<file path="src/rtl/johnson_slot_scheduler_pkg.sv">
// Shared definitions for the Johnson-counter slot scheduler: sizes, FSM encoding,
// the legal ring codes and helpers to decode and validate them.
package johnson_slot_scheduler_pkg;

  localparam int JW    = 5;
  localparam int SLOTS = 2 * JW;
  localparam int SW    = 4;

  typedef enum logic [1:0] {
    ST_IDLE   = 2'd0,
    ST_RUN    = 2'd1,
    ST_FINISH = 2'd2
  } state_e;

  // Index i of this table is slot i.
  localparam logic [JW-1:0] JCODES [SLOTS] = '{
    5'b00000, 5'b00001, 5'b00011, 5'b00111, 5'b01111,
    5'b11111, 5'b11110, 5'b11100, 5'b11000, 5'b10000
  };

  function automatic logic [SW-1:0] jdecode(input logic [JW-1:0] code);
    logic [SW-1:0] idx;
    idx = '0;
    for (int i = 0; i < SLOTS; i++) begin
      if (code == JCODES[i]) idx = SW'(i);
    end
    return idx;
  endfunction

  function automatic logic jlegal(input logic [JW-1:0] code);
    logic ok;
    ok = 1'b0;
    for (int i = 0; i < SLOTS; i++) begin
      if (code == JCODES[i]) ok = 1'b1;
    end
    return ok;
  endfunction

endpackage

</file>
<file path="src/rtl/johnson_ring_core.sv">
// Twisted-ring counter with synchronous clear and self-correction of illegal codes;
// a corrected code raises a one-cycle illegal flag.
module johnson_ring_core
  import johnson_slot_scheduler_pkg::*;
(
  input  logic          clk,
  input  logic          reset,
  input  logic          en,
  input  logic          clr,
  output logic [JW-1:0] count,
  output logic          illegal
);

  logic [JW-1:0] ring_q;
  logic          illegal_q;

  // Correction outranks clear and step so an upset is always reported.
  always_ff @(posedge clk or posedge reset) begin
    if (reset) begin
      ring_q    <= '0;
      illegal_q <= 1'b0;
    end else begin
      illegal_q <= !jlegal(ring_q);
      if (!jlegal(ring_q))
        ring_q <= '0;
      else if (clr)
        ring_q <= '0;
      else if (en)
        ring_q <= {ring_q[JW-2:0], ~ring_q[JW-1]};
    end
  end

  assign count   = ring_q;
  assign illegal = illegal_q;

endmodule

</file>
<file path="src/rtl/johnson_slot_scheduler.sv">
// Round-based slot scheduler: runs the Johnson ring for a programmed number of
// rounds and grants the shared resource to the requester owning the current slot.
module johnson_slot_scheduler
  import johnson_slot_scheduler_pkg::*;
#(
  parameter int RW = 4
) (
  input  logic             clk,
  input  logic             reset,
  input  logic             start,
  input  logic             stop,
  input  logic [RW-1:0]    rounds,
  input  logic [SLOTS-1:0] req,
  output logic [JW-1:0]    count,
  output logic [SW-1:0]    slot,
  output logic [SLOTS-1:0] grant,
  output logic             busy,
  output logic             done,
  output logic             err
);

  state_e        state_q, state_d;
  logic [RW-1:0] remaining_q;
  logic [JW-1:0] count_w;
  logic          illegal_w;
  logic          accept, last_slot, ring_en, ring_clr;

  assign accept    = start && !stop && (rounds != '0);
  assign last_slot = (count_w == JCODES[SLOTS-1]);
  assign ring_en   = (state_q == ST_RUN);
  assign ring_clr  = (state_q != ST_RUN) || stop;

  johnson_ring_core u_core (
    .clk     (clk),
    .reset   (reset),
    .en      (ring_en),
    .clr     (ring_clr),
    .count   (count_w),
    .illegal (illegal_w)
  );

  always_ff @(posedge clk or posedge reset) begin
    if (reset) state_q <= ST_IDLE;
    else       state_q <= state_d;
  end

  // stop outranks completion, even on the last slot of the last round.
  always_comb begin
    state_d = state_q;
    case (state_q)
      ST_IDLE:   if (accept) state_d = ST_RUN;
      ST_RUN: begin
        if (stop)
          state_d = ST_IDLE;
        else if (last_slot && (remaining_q == RW'(1)))
          state_d = ST_FINISH;
      end
      ST_FINISH: state_d = ST_IDLE;
      default:   state_d = ST_IDLE;
    endcase
  end

  always_ff @(posedge clk or posedge reset) begin
    if (reset)
      remaining_q <= '0;
    else if ((state_q == ST_IDLE) && accept)
      remaining_q <= rounds;
    else if ((state_q == ST_RUN) && !stop && last_slot && (remaining_q > RW'(1)))
      remaining_q <= remaining_q - RW'(1);
  end

  assign count = count_w;
  assign slot  = jdecode(count_w);
  assign err   = illegal_w;

  always_comb begin
    busy  = 1'b0;
    done  = 1'b0;
    grant = '0;
    case (state_q)
      ST_RUN: begin
        busy  = 1'b1;
        grant = (SLOTS'(1) << slot) & req;
      end
      ST_FINISH: done = 1'b1;
      default: ;
    endcase
  end

endmodule
</file>
<file path="config.mk">
export PLATFORM = asap7
export DESIGN_NAME = johnson_slot_scheduler
export DESIGN_NICKNAME = d
export VERILOG_FILES = /design/src/rtl/johnson_slot_scheduler_pkg.sv /design/src/rtl/johnson_ring_core.sv /design/src/rtl/johnson_slot_scheduler.sv
export SDC_FILE = /design/constraint.sdc
export NUM_CORES = 1
export LEC_CHECK = 0
export BUFFER_PORTS_ARGS = -buffer_cell BUFx2_ASAP7_75t_R
export CORE_UTILIZATION = 53
export CORNER = TC
export DETAILED_ROUTE_END_ITERATION = 6
export MAX_ROUTING_LAYER = M5
export PLACE_DENSITY = 0.89
export SETUP_SLACK_MARGIN = 30.0
export SLEW_MARGIN = 20
export SYNTH_ARGS = -nofsm -noshare
export SYNTH_HDL_FRONTEND = slang
export SYNTH_SLANG_ARGS = --single-unit
</file>
<file path="constraint.sdc">
# times in ps, capacitances in fF
create_clock -name clk -period 800 [get_ports clk]
set_clock_uncertainty 20 [all_clocks]
set_input_delay 240 -clock clk [delete_from_list [all_inputs] [get_ports clk]]
set_output_delay 240 -clock clk [all_outputs]
set_load 2 [all_outputs]
</file>
# Yosys cells after proc, flatten, opt, wreduce, memory -nomap -nowiden
# Index checks and enable logic that the tools add are counted.
# totals
regBits	12
input_bits	18
output_inout_bits	22
elab_cells	71
# op_classes
addsub	1
order_cmp	1
eq_ne	16
n_shift	1
muxes	31
n_bitwise	2
reduce_logical	15
# ops
operator	count
$mux W4	10
$eq A5 B5 Y1 const B	5
$mux W5	3
$mux W1	13
$and A10 B10 Y10	1
$mux W10	1
$shl A1 B4 Y10 const A	1
$logic_and A1 B1 Y1	7
$mux W2	3
$eq A5 B1 Y1 const B	1
$eq A5 B2 Y1 const B	1
$eq A5 B3 Y1 const B	1
$eq A5 B4 Y1 const B	1
$logic_not A5 Y1	1
$eq A4 B1 Y1 const B	1
$gt A4 B1 Y1 const B	1
$pmux W2 S2	1
$reduce_bool A4 Y1	1
$sub A4 B1 Y4 const B	1
$ne A3 B2 Y1 const B	1
$ne A3 B3 Y1 const B	1
$eq A2 B1 Y1 const B	1
$eq A2 B2 Y1 const B	1
$logic_not A1 Y1	2
other kinds (7)	7

# Logic depth before layout (Yosys ltp)
# Gate-level depths: netlist of run 1.
# logic_depth
depth_word	13
depth_mapped	7
ltp_nobuf	6

# Modules after synthesis
# From an unflattened synthesis of run 1, not the netlist that was laid out.
# unflattened
hier_cells	123
area_unflattened_um2	15.557
# modules_own_cells
module	n_inst	cells_each	area_each_um2
johnson_slot_scheduler	1	83	9.856
johnson_ring_core	1	40	5.701

# Worst setup path before layout of run 1
# OpenSTA, ideal clock, no wires.
# synth_timing
path_kind	in2out
start	in req[8]
end	out grant[8]
t_arrival_ps	280.7
path_slack_ps	259.3
cell_stages	1
n_path_buf	0
cell_sequence	AND5x1
# synth_between
elab_chain_len	2
# synth_lines
item	line	text
from (decl)	johnson_slot_scheduler.sv:13	input logic [SLOTS-1:0] req,
$and A10 B10 Y10	johnson_slot_scheduler.sv:83	grant = (SLOTS'(1) << slot) & req;
$mux W10	johnson_slot_scheduler.sv:80	case (state_q)
to (decl)	johnson_slot_scheduler.sv:16	output logic [SLOTS-1:0] grant,
# No other way between the ends.

# Final worst setup path of run 1
# layout_timing
start	reg u_core.ring_q[0], in the netlist u_core.count[0]
end	out grant[5]
# layout_between
elab_chain_len	13
# layout_lines
item	line	text
from (decl)	johnson_ring_core.sv:14	logic [JW-1:0] ring_q;
from (signal assigned)	johnson_ring_core.sv:29	ring_q <= {ring_q[JW-2:0], ~ring_q[JW-1]};
$eq A5 B1 Y1	johnson_slot_scheduler_pkg.sv:25	if (code == JCODES[i]) idx = SW'(i);
$mux W1	johnson_slot_scheduler_pkg.sv:25	
$mux W4 (7 in a row)	johnson_slot_scheduler_pkg.sv:25	
$mux W4 (*)	johnson_slot_scheduler_pkg.sv:25	
$shl A1 B4 Y10 (*)	johnson_slot_scheduler.sv:83	
$and A10 B10 Y10 (*)	johnson_slot_scheduler.sv:83	
$mux W10 (*)	johnson_slot_scheduler.sv:80	
# Every way passes the cells marked *; elsewhere a longest branch is shown, timed or not.

==> results of run 1 <==
power groups by stage:
stage,Clock [W],Sequential (W),Combinational [W]
2_1_floorplan,0,0.0000170,0.0000141
3_3_place_gp,0,0.0000181,0.0000154
3_5_place_dp,0,0.0000181,0.0000156
4_1_cts,0.0000139,0.0000177,0.0000157
5_1_grt,0.0000147,0.0000179,0.0000164
6_report,0.0000137,0.0000177,0.0000157
metal layers:
metal,GRT usage,vias up,share of wire
M5,0.0327,0,0.095
M1,-,441,-
M7,-,-,0
M6,-,0,0
M2,0.132,588,0.31
M4,0.0253,35,0.073
M3,0.148,84,0.51
cells in the final DEF (no fill, tap or decap), types with 3 or more instances in the layout:
cell	count
AOI22x1	3
NOR2x1	9
TIEHIx1	12
AND5x1	3
AO21x1	5
AND2x2	8
INVx1	9
BUFx2	42
OA21x2	3
NAND2x1	6
OR4x1	3
DFFASRHQNx1	12
AND4x1	8
AND3x1	5
flip-flops by register name, summed over array words and instances, names as in the netlist:
| signal | count |
|---|---|
| remaining_q | 4 |
| state_q | 2 |
| u_core.count | 5 |
| u_core.illegal | 1 |
critical path, stage by stage (launching register included):
cell         delay (ps)
DFFASRHQNx1         104
XOR2x2               52
AO21x1               20
AOI22x1              19
INVx1                28
AND4x1               34
BUFx2                23
through the flow:
stage	power [W]	area, um2	hold WS [ps]
after global routing	0.0000490	17.4	58.0
after detailed placement	0.0000337	17.0	59.6
after floorplan	0.0000310	13.9	54.0
after CTS	0.0000473	17.4	57.3
final	0.0000472	17.4	56.3
after global placement	0.0000335	17.0	58.6
cells by family after synthesis:
group	count (synthesis)	synth area share
simple gates	48	0.346
other cells	1	0.00327
flops	12	0.340
compound gates	18	0.161
xor+xnor	3	0.0359
buf+inv	20	0.113
layout make-up:
type,count,area share
multi-input cells,69,0.417
flip-flops and latches,12,0.261
repair buffers,39,0.163
well taps,36,0.0602
inverters,14,0.0460
tie cells,12,0.0301
clock buffers,4,0.0226
final timing paths:
kind,from,end,slack [ps],depth (start not counted)
setup / recovery,u_core.count[0],grant[5],217,6
hold / removal,u_core.count[3],u_core.count[4],56,1
setup reg to reg,u_core.count[0],remaining_q[3],489,5
hold reg to reg,u_core.count[3],u_core.count[4],56,1
max in group asynchronous,reset,u_core.count[1],540,2
min in group asynchronous,reset,u_core.count[4],197,2
==> metrics.cfg, run 1 <==
[outcome]
outcome=finished clean

[clock_network]
cts-root-buf=BUFx2
cts_num_sinks=12
numCtsBuffers=3
htreeDepth=1
clkTransAtPathRegs_ps=23
postCtsSetupRepairBufs=0
clockBufferDepth=2
clock_latency_ps=41
post_cts_resized=0
cts_tree=done
postCtsHoldBufs=0

[floorplanning]
dieArea_um2=49.4
row_count=18
core_um2=24.1
ios=40
die_w_um=7.03
initial_core_util=0.554
die_h_um=7.03

[synth]
seq_area_frac_synth=0.340
synthTopCellsByArea=DFFASRHQNx1, AND4x1, NOR2x1
synthCells=102
synth_commonest_cells=DFFASRHQNx1, INVx1, NOR2x1
yosysTopAreaCell=DFFASRHQNx1
synth_top_area_frac=0.340
yosys_warnings=1
synth-main-ff-cell=DFFASRHQNx1
yosysMostFrequentCell=DFFASRHQNx1
syn_area_um2=13.4
ys_seq_elements=12
synth_cell_types=34
ys_async_sr_fraction=1.00
synth.avg_cell_area_um2=0.131

[worst_setup_path]
end_kind=output port
required_ps=540
critPathKind=reg2out
critPathLaunchType=flop
arrival_ps=323
worstPathMaxFanout=9

[sta]
setup_viol=0
maxSlewViolCount=0
worstMarginPinSlew_ps=110
rsz0062_at_grt=false
relSlewSlack=0.655
period_needed_ps=583
setup_tns_ps=0
period_share=0.728
final_hold_viol_count=0
max_freq_ghz=1.72
setup_slack_ps=217

[pwr]
p_switching_w=0.0000162
clock_power_share=0.292
pwr-share-comb=0.333
p_sw_frac=0.343
power_density_nw_per_um2=2700
p_leak_nw=13.8
seqPwrFrac=0.375
max-vdd-ir-drop_mv=1.71
intPower_w=0.0000310

[placement]
gp_congestion=0.524
hpwl_um=236
port_buffers=39
placedCellCount=182
place_ws_ps=227

[global_routing]
grt_pass1_vias=1100
grt_overflow=0
grt_pass1_wl_um=451
grt_max_degree=13
grt_usage=0.0902

[routing]
vias=1148
route.m4.wl_um=20
post_drt_via_cell_ratio=6.17
drc=0
dr.pass1.iters=2
wl_m2_um=86
first_iter_violations=14
drt_wl_total_um=274
wl_per_cell_um=1.47
wl_m3_um=141
ant_nets=0

[finish]
fin_cells=186
multi_input_area_um2=7.28
fin_nets=169
fillers=139
layout-drive-gt1-share=0.440
num_antenna_cells=0
regArea_um2=4.55
area_growth_pct=30.3
utilization=0.722

[min_path]
hold_path_class=reg2reg

[flow_run]
cap_violations=0

Power figures use the tool's default switching activity.
==> inputs of run 2 (changes only) <==
- CORE_UTILIZATION: 53 -> 50
- PLACE_DENSITY: 0.89 -> 0.85
- clock period: 800 -> 600 ps (I/O delays scaled with it)
==> metrics.cfg, run 2 (synthesis results as in run 1) <==
[sta]
rsz0062_at_grt=false
final_hold_viol_count=0  ; unchanged
worstMarginPinSlew_ps=109  ; -1.41 ps
setup_tns_ps=0  ; unchanged
period_share=0.863
max_freq_ghz=1.93
maxSlewViolCount=0  ; unchanged
relSlewSlack=0.660  ; +0.00441
setup_slack_ps=82.1  ; -135 ps
setup_viol=0  ; unchanged
period_needed_ps=518

[worst_setup_path]
worst_r2r_startpoint=u_core.count[0]
worst-r2r-cell-count=5  ; unchanged
required_ps=400  ; -140 ps
worstPathMaxFanout=9  ; unchanged
r2r_setup_slack_ps=287  ; -202 ps
critPathLaunchType=flop
critPathKind=reg2out
arrival_ps=318  ; -5 ps
rr_endpoint=remaining_q[3]
end_kind=output port

[min_path]
hold_path_class=reg2reg
hold_start=remaining_q[3]
holdPathEnd=remaining_q[3]
holdPathStages=2  ; +1

[floorplanning]
initial_core_util=0.537  ; -0.0175
row_count=18  ; unchanged
ios=40  ; unchanged
core_um2=24.9  ; +3.3%
die_w_um=7.17  ; +2.1%
dieArea_um2=51.5  ; +4.3%
die_h_um=7.17  ; +2.1%

[placement]
hpwl_um=235  ; -0.76%
gp_congestion=0.543  ; +3.6%
place_ws_ps=132  ; -95.6 ps
port_buffers=39  ; unchanged

[global_routing]
grt_usage=0.0838  ; -0.00642
grt_pass1_wl_um=437  ; -3.1%
grt_overflow=0  ; unchanged
grt_max_degree=13  ; unchanged
grt_pass1_vias=1117  ; +1.5%

[finish]
final_common_cell=BUFx2
layout.cells.most_common_list=BUFx2, DFFASRHQNx1, TIEHIx1
area_growth_pct=30.3  ; unchanged
fin_nets=169  ; unchanged
fillers=131  ; -5.8%
largest_register_ffs=5  ; unchanged
num_antenna_cells=0  ; unchanged
layout-drive-gt1-share=0.440  ; unchanged

[clock_network]
clockBufferDepth=2  ; unchanged
cts_tree=done
cts-root-buf=BUFx2
postCtsSetupRepairBufs=0  ; unchanged
post_cts_resized=0  ; unchanged
clock_latency_ps=41  ; about the same
numCtsBuffers=3  ; unchanged
clkTransAtPathRegs_ps=22  ; about the same
htreeDepth=1  ; unchanged
postCtsHoldBufs=0  ; unchanged
cts_num_sinks=12  ; unchanged

[routing]
wl_per_cell_um=1.43  ; -2.9%
post_drt_via_cell_ratio=6.07  ; -1.7%
dr.pass1.iters=2  ; unchanged
vias=1129  ; -1.7%
first_iter_violations=16  ; +2
drc=0  ; unchanged
ant_nets=0  ; unchanged
drt_wl_total_um=266  ; -2.9%

[pwr]
power_density_nw_per_um2=3610  ; +34%
p_leak_nw=13.8  ; unchanged
max-vdd-ir-drop_mv=1.77  ; +3.6%

[outcome]
outcome=finished clean

[flow_run]
cap_violations=0  ; unchanged

run 2: cell counts in the layout (fill, tap and decap cells not counted):
Identical to the previous run, type by type.
run 2: power breakdown:
group / internal, W / switching (W)
logic: 0.0000109 / 0.0000101
registers: 0.0000198 / 0.00000389
clock network: 0.0000107 / 0.00000770
total: 0.0000413 / 0.0000216
run 2: worst max path at each step:
| stage | startpoint | to | depth (start not counted) |
|---|---|---|---|
| 3_3_place_gp | u_core.count[0] | grant[5] | 6 |
| 4_1_cts | u_core.count[0] | grant[9] | 6 |
| 3_5_place_dp | u_core.count[0] | grant[9] | 6 |
| 2_1_floorplan | u_core.count[3] | grant[4] | 6 |
| 6_report | u_core.count[0] | grant[9] | 6 |
| 5_1_grt | u_core.count[0] | grant[9] | 6 |
run 2: final cells by class:
| cell class | count | area, um2 | area share |
|---|---|---|---|
| timing repair buffer | 39 | 2.84 | 0.163 |
| sequential | 12 | 4.55 | 0.261 |
| multi-input combinational | 69 | 7.28 | 0.417 |
| clock buffer | 4 | 0.394 | 0.0226 |
| tap | 36 | 1.05 | 0.0602 |
| inverter | 14 | 0.802 | 0.0460 |
| tie | 12 | 0.525 | 0.0301 |
run 2: layer usage:
| metal | GRT usage | routed length [um] | vias to the layer above |
|---|---|---|---|
| M7 | - | 0 | - |
| M6 | - | 0 | 0 |
| M5 | 0.0161 | 18 | 0 |
| M4 | 0.0314 | 21 | 33 |
| M3 | 0.147 | 144 | 84 |
| M2 | 0.117 | 81 | 571 |
| M1 | - | - | 441 |
run 2: worst max-delay path: stages (launching register included):
cell         delay, ps
DFFASRHQNx1        103
XOR2x2              52
AO21x1              20
AOI22x1             18
INVx1               26
AND4x1              34
BUFx2               22
run 2: metrics by stage:
step	power, W	util	area [um2]	cells	hold WS (ps)
final	0.0000630	0.699	17.4	186	57.7
after global routing	0.0000653	0.699	17.4	186	58.9
after CTS	0.0000632	0.699	17.4	186	57.2
after detailed placement	0.0000451	0.684	17.0	182	58.0
after global placement	0.0000446	0.684	17.0	182	56.5
after floorplan	0.0000414	-	13.9	113	54.0
==> inputs of run 3 (changes only) <==
- clock period: 600 -> 520 ps (I/O delays scaled with it)
==> metrics.cfg, run 3 (synthesis results as in run 1) <==
[worst_setup_path]
worst-r2r-cell-count=7  ; +2
cpMostUsedCell=OA21x2
worstPathCellList=NOR2x1 > OA21x2 > OA21x2 > NOR3x1 > AND5x1 > BUFx2
rr_endpoint=remaining_q[3]
r2r_setup_slack_ps=217  ; -70 ps
required_ps=344  ; -56 ps
worstPathMaxFanout=7  ; -2
critPathLaunchType=flop
crit_slowest_cell=DFFASRHQNx1
arrival_ps=301  ; -17 ps
critPathKind=reg2out
worst_r2r_startpoint=u_core.count[1]
crit_path_max_incr_delay_ps=88  ; -15 ps
end_kind=output port

[floorplanning]
dieArea_um2=51.5  ; unchanged
ios=40  ; unchanged
initial_core_util=0.537  ; unchanged
die_w_um=7.17  ; unchanged
row_count=18  ; unchanged
die_h_um=7.17  ; unchanged
core_um2=24.9  ; unchanged

[flow_run]
cap_violations=0  ; unchanged

[routing]
wl_m2_um=89  ; +9.9%
ant_nets=0  ; unchanged
vias=1135  ; +0.53%
wl_per_cell_um=1.49  ; +4.5%
route.m4.wl_um=20  ; -4.8%
post_drt_via_cell_ratio=5.91  ; -2.6%
wl_m3_um=156  ; +8.3%
drt_wl_total_um=287  ; +7.9%
dr.pass1.iters=3  ; +1
drc=0  ; unchanged
first_iter_violations=20  ; +4

[min_path]
hold_path_class=reg2reg
holdPathEnd=u_core.count[2]
holdPathStages=2  ; unchanged
hold_start=u_core.count[1]

[global_routing]
grt_usage=0.0887  ; +0.00490
grt_overflow=0  ; unchanged
grt_pass1_vias=1146  ; +2.6%
grt_pass1_wl_um=460  ; +5.3%
grt_max_degree=13  ; unchanged

[sta]
relSlewSlack=0.686  ; +0.0261
worstMarginPinSlew_ps=100  ; -8.35 ps
period_needed_ps=477
setup_viol=0  ; unchanged
max_freq_ghz=2.09
period_share=0.918
final_hold_viol_count=0  ; unchanged
maxSlewViolCount=0  ; unchanged
holdWs_ps=54.3  ; -3.36 ps
setup_tns_ps=0  ; unchanged
rsz0062_at_grt=false

[finish]
design_area_um2=18.0  ; +3.0%
fin_nets=175  ; +3.6%
largest_register_ffs=5  ; unchanged
num_antenna_cells=0  ; unchanged
fin_cells=192  ; +3.2%
final_common_cell=BUFx2
layout.cells.most_common_list=BUFx2, DFFASRHQNx1, TIEHIx1
layout-drive-gt1-share=0.462  ; +0.0215
area_growth_pct=34.2

[clock_network]
clock_latency_ps=41  ; about the same
cts_tree=done
cts_num_sinks=12  ; unchanged
clockBufferDepth=2  ; unchanged
clkTransAtPathRegs_ps=22  ; about the same
cts-root-buf=BUFx2
post_cts_resized=0  ; unchanged
htreeDepth=1  ; unchanged
postCtsHoldBufs=0  ; unchanged
numCtsBuffers=3  ; unchanged

[placement]
hpwl_um=235  ; unchanged
gp_congestion=0.543  ; unchanged
placedCellCount=182  ; unchanged
port_buffers=39  ; unchanged
placed_area_um2=17.0  ; unchanged

[pwr]
p_leak_nw=14.8  ; +7.7%
max-vdd-ir-drop_mv=1.83  ; +3.1%
power_density_nw_per_um2=4120  ; +14%

[outcome]
outcome=finished clean

## run 3: through the flow
step / utilization / total power, W / worst slack [ps]
final: 0.720 / 0.0000739 / 42.7
after CTS: 0.713 / 0.0000739 / 36.1
after global placement: 0.684 / 0.0000514 / 81.8
after floorplan: - / 0.0000477 / 106
after global routing: 0.720 / 0.0000766 / 32.0
after detailed placement: 0.684 / 0.0000520 / 75.9
## run 3: how the worst max path moves through the flow
stage,startpoint,endpoint,cells after the start
global route,u_core.count[2],grant[0],6
CTS,u_core.count[1],grant[9],7
global placement,u_core.count[0],grant[5],6
finish,u_core.count[2],grant[0],6
detailed placement,u_core.count[0],grant[9],6
floorplan,u_core.count[3],grant[4],6
## run 3: timing repair
item / 4_1_cts / 5_1_grt
pin swaps: 0 / 0
endpoints found under the setup margin: 3 / 3
setup buffers: 4 / 2
## run 3: report_power, final
| part | total, W | switching (W) | internal [W] |
|---|---|---|---|
| clock network | 0.0000211 | 0.00000882 | 0.0000123 |
| registers | 0.0000266 | 0.00000375 | 0.0000228 |
| logic | 0.0000262 | 0.0000128 | 0.0000134 |
| total | 0.0000739 | 0.0000254 | 0.0000486 |
## run 3: worst max-delay path: cells and delay by family (launching register included)
family,cells,cell delay [ps]
buffers and inverters,1,23
AND/OR/NAND/NOR,3,101
AO/OA/AOI/OAI,2,47
flip-flops,1,88
## run 3: cell type report
class / instances / area, um2
tap: 36 / 1.05
multi-input combinational: 69 / 7.28
timing repair buffer: 45 / 3.37
sequential: 12 / 4.55
fill: 125 / 6.97
clock buffer: 4 / 0.394
tie: 12 / 0.525
inverter: 14 / 0.802
## run 3: metal layers
| metal | GRT usage | vias up | share of wire |
|---|---|---|---|
| M1 | - | 453 | - |
| M2 | 0.123 | 579 | 0.31 |
| M3 | 0.157 | 70 | 0.54 |
| M4 | 0.0306 | 33 | 0.070 |
| M5 | 0.0178 | 0 | 0.070 |
| M6 | - | 0 | 0 |
| M7 | - | - | 0 |
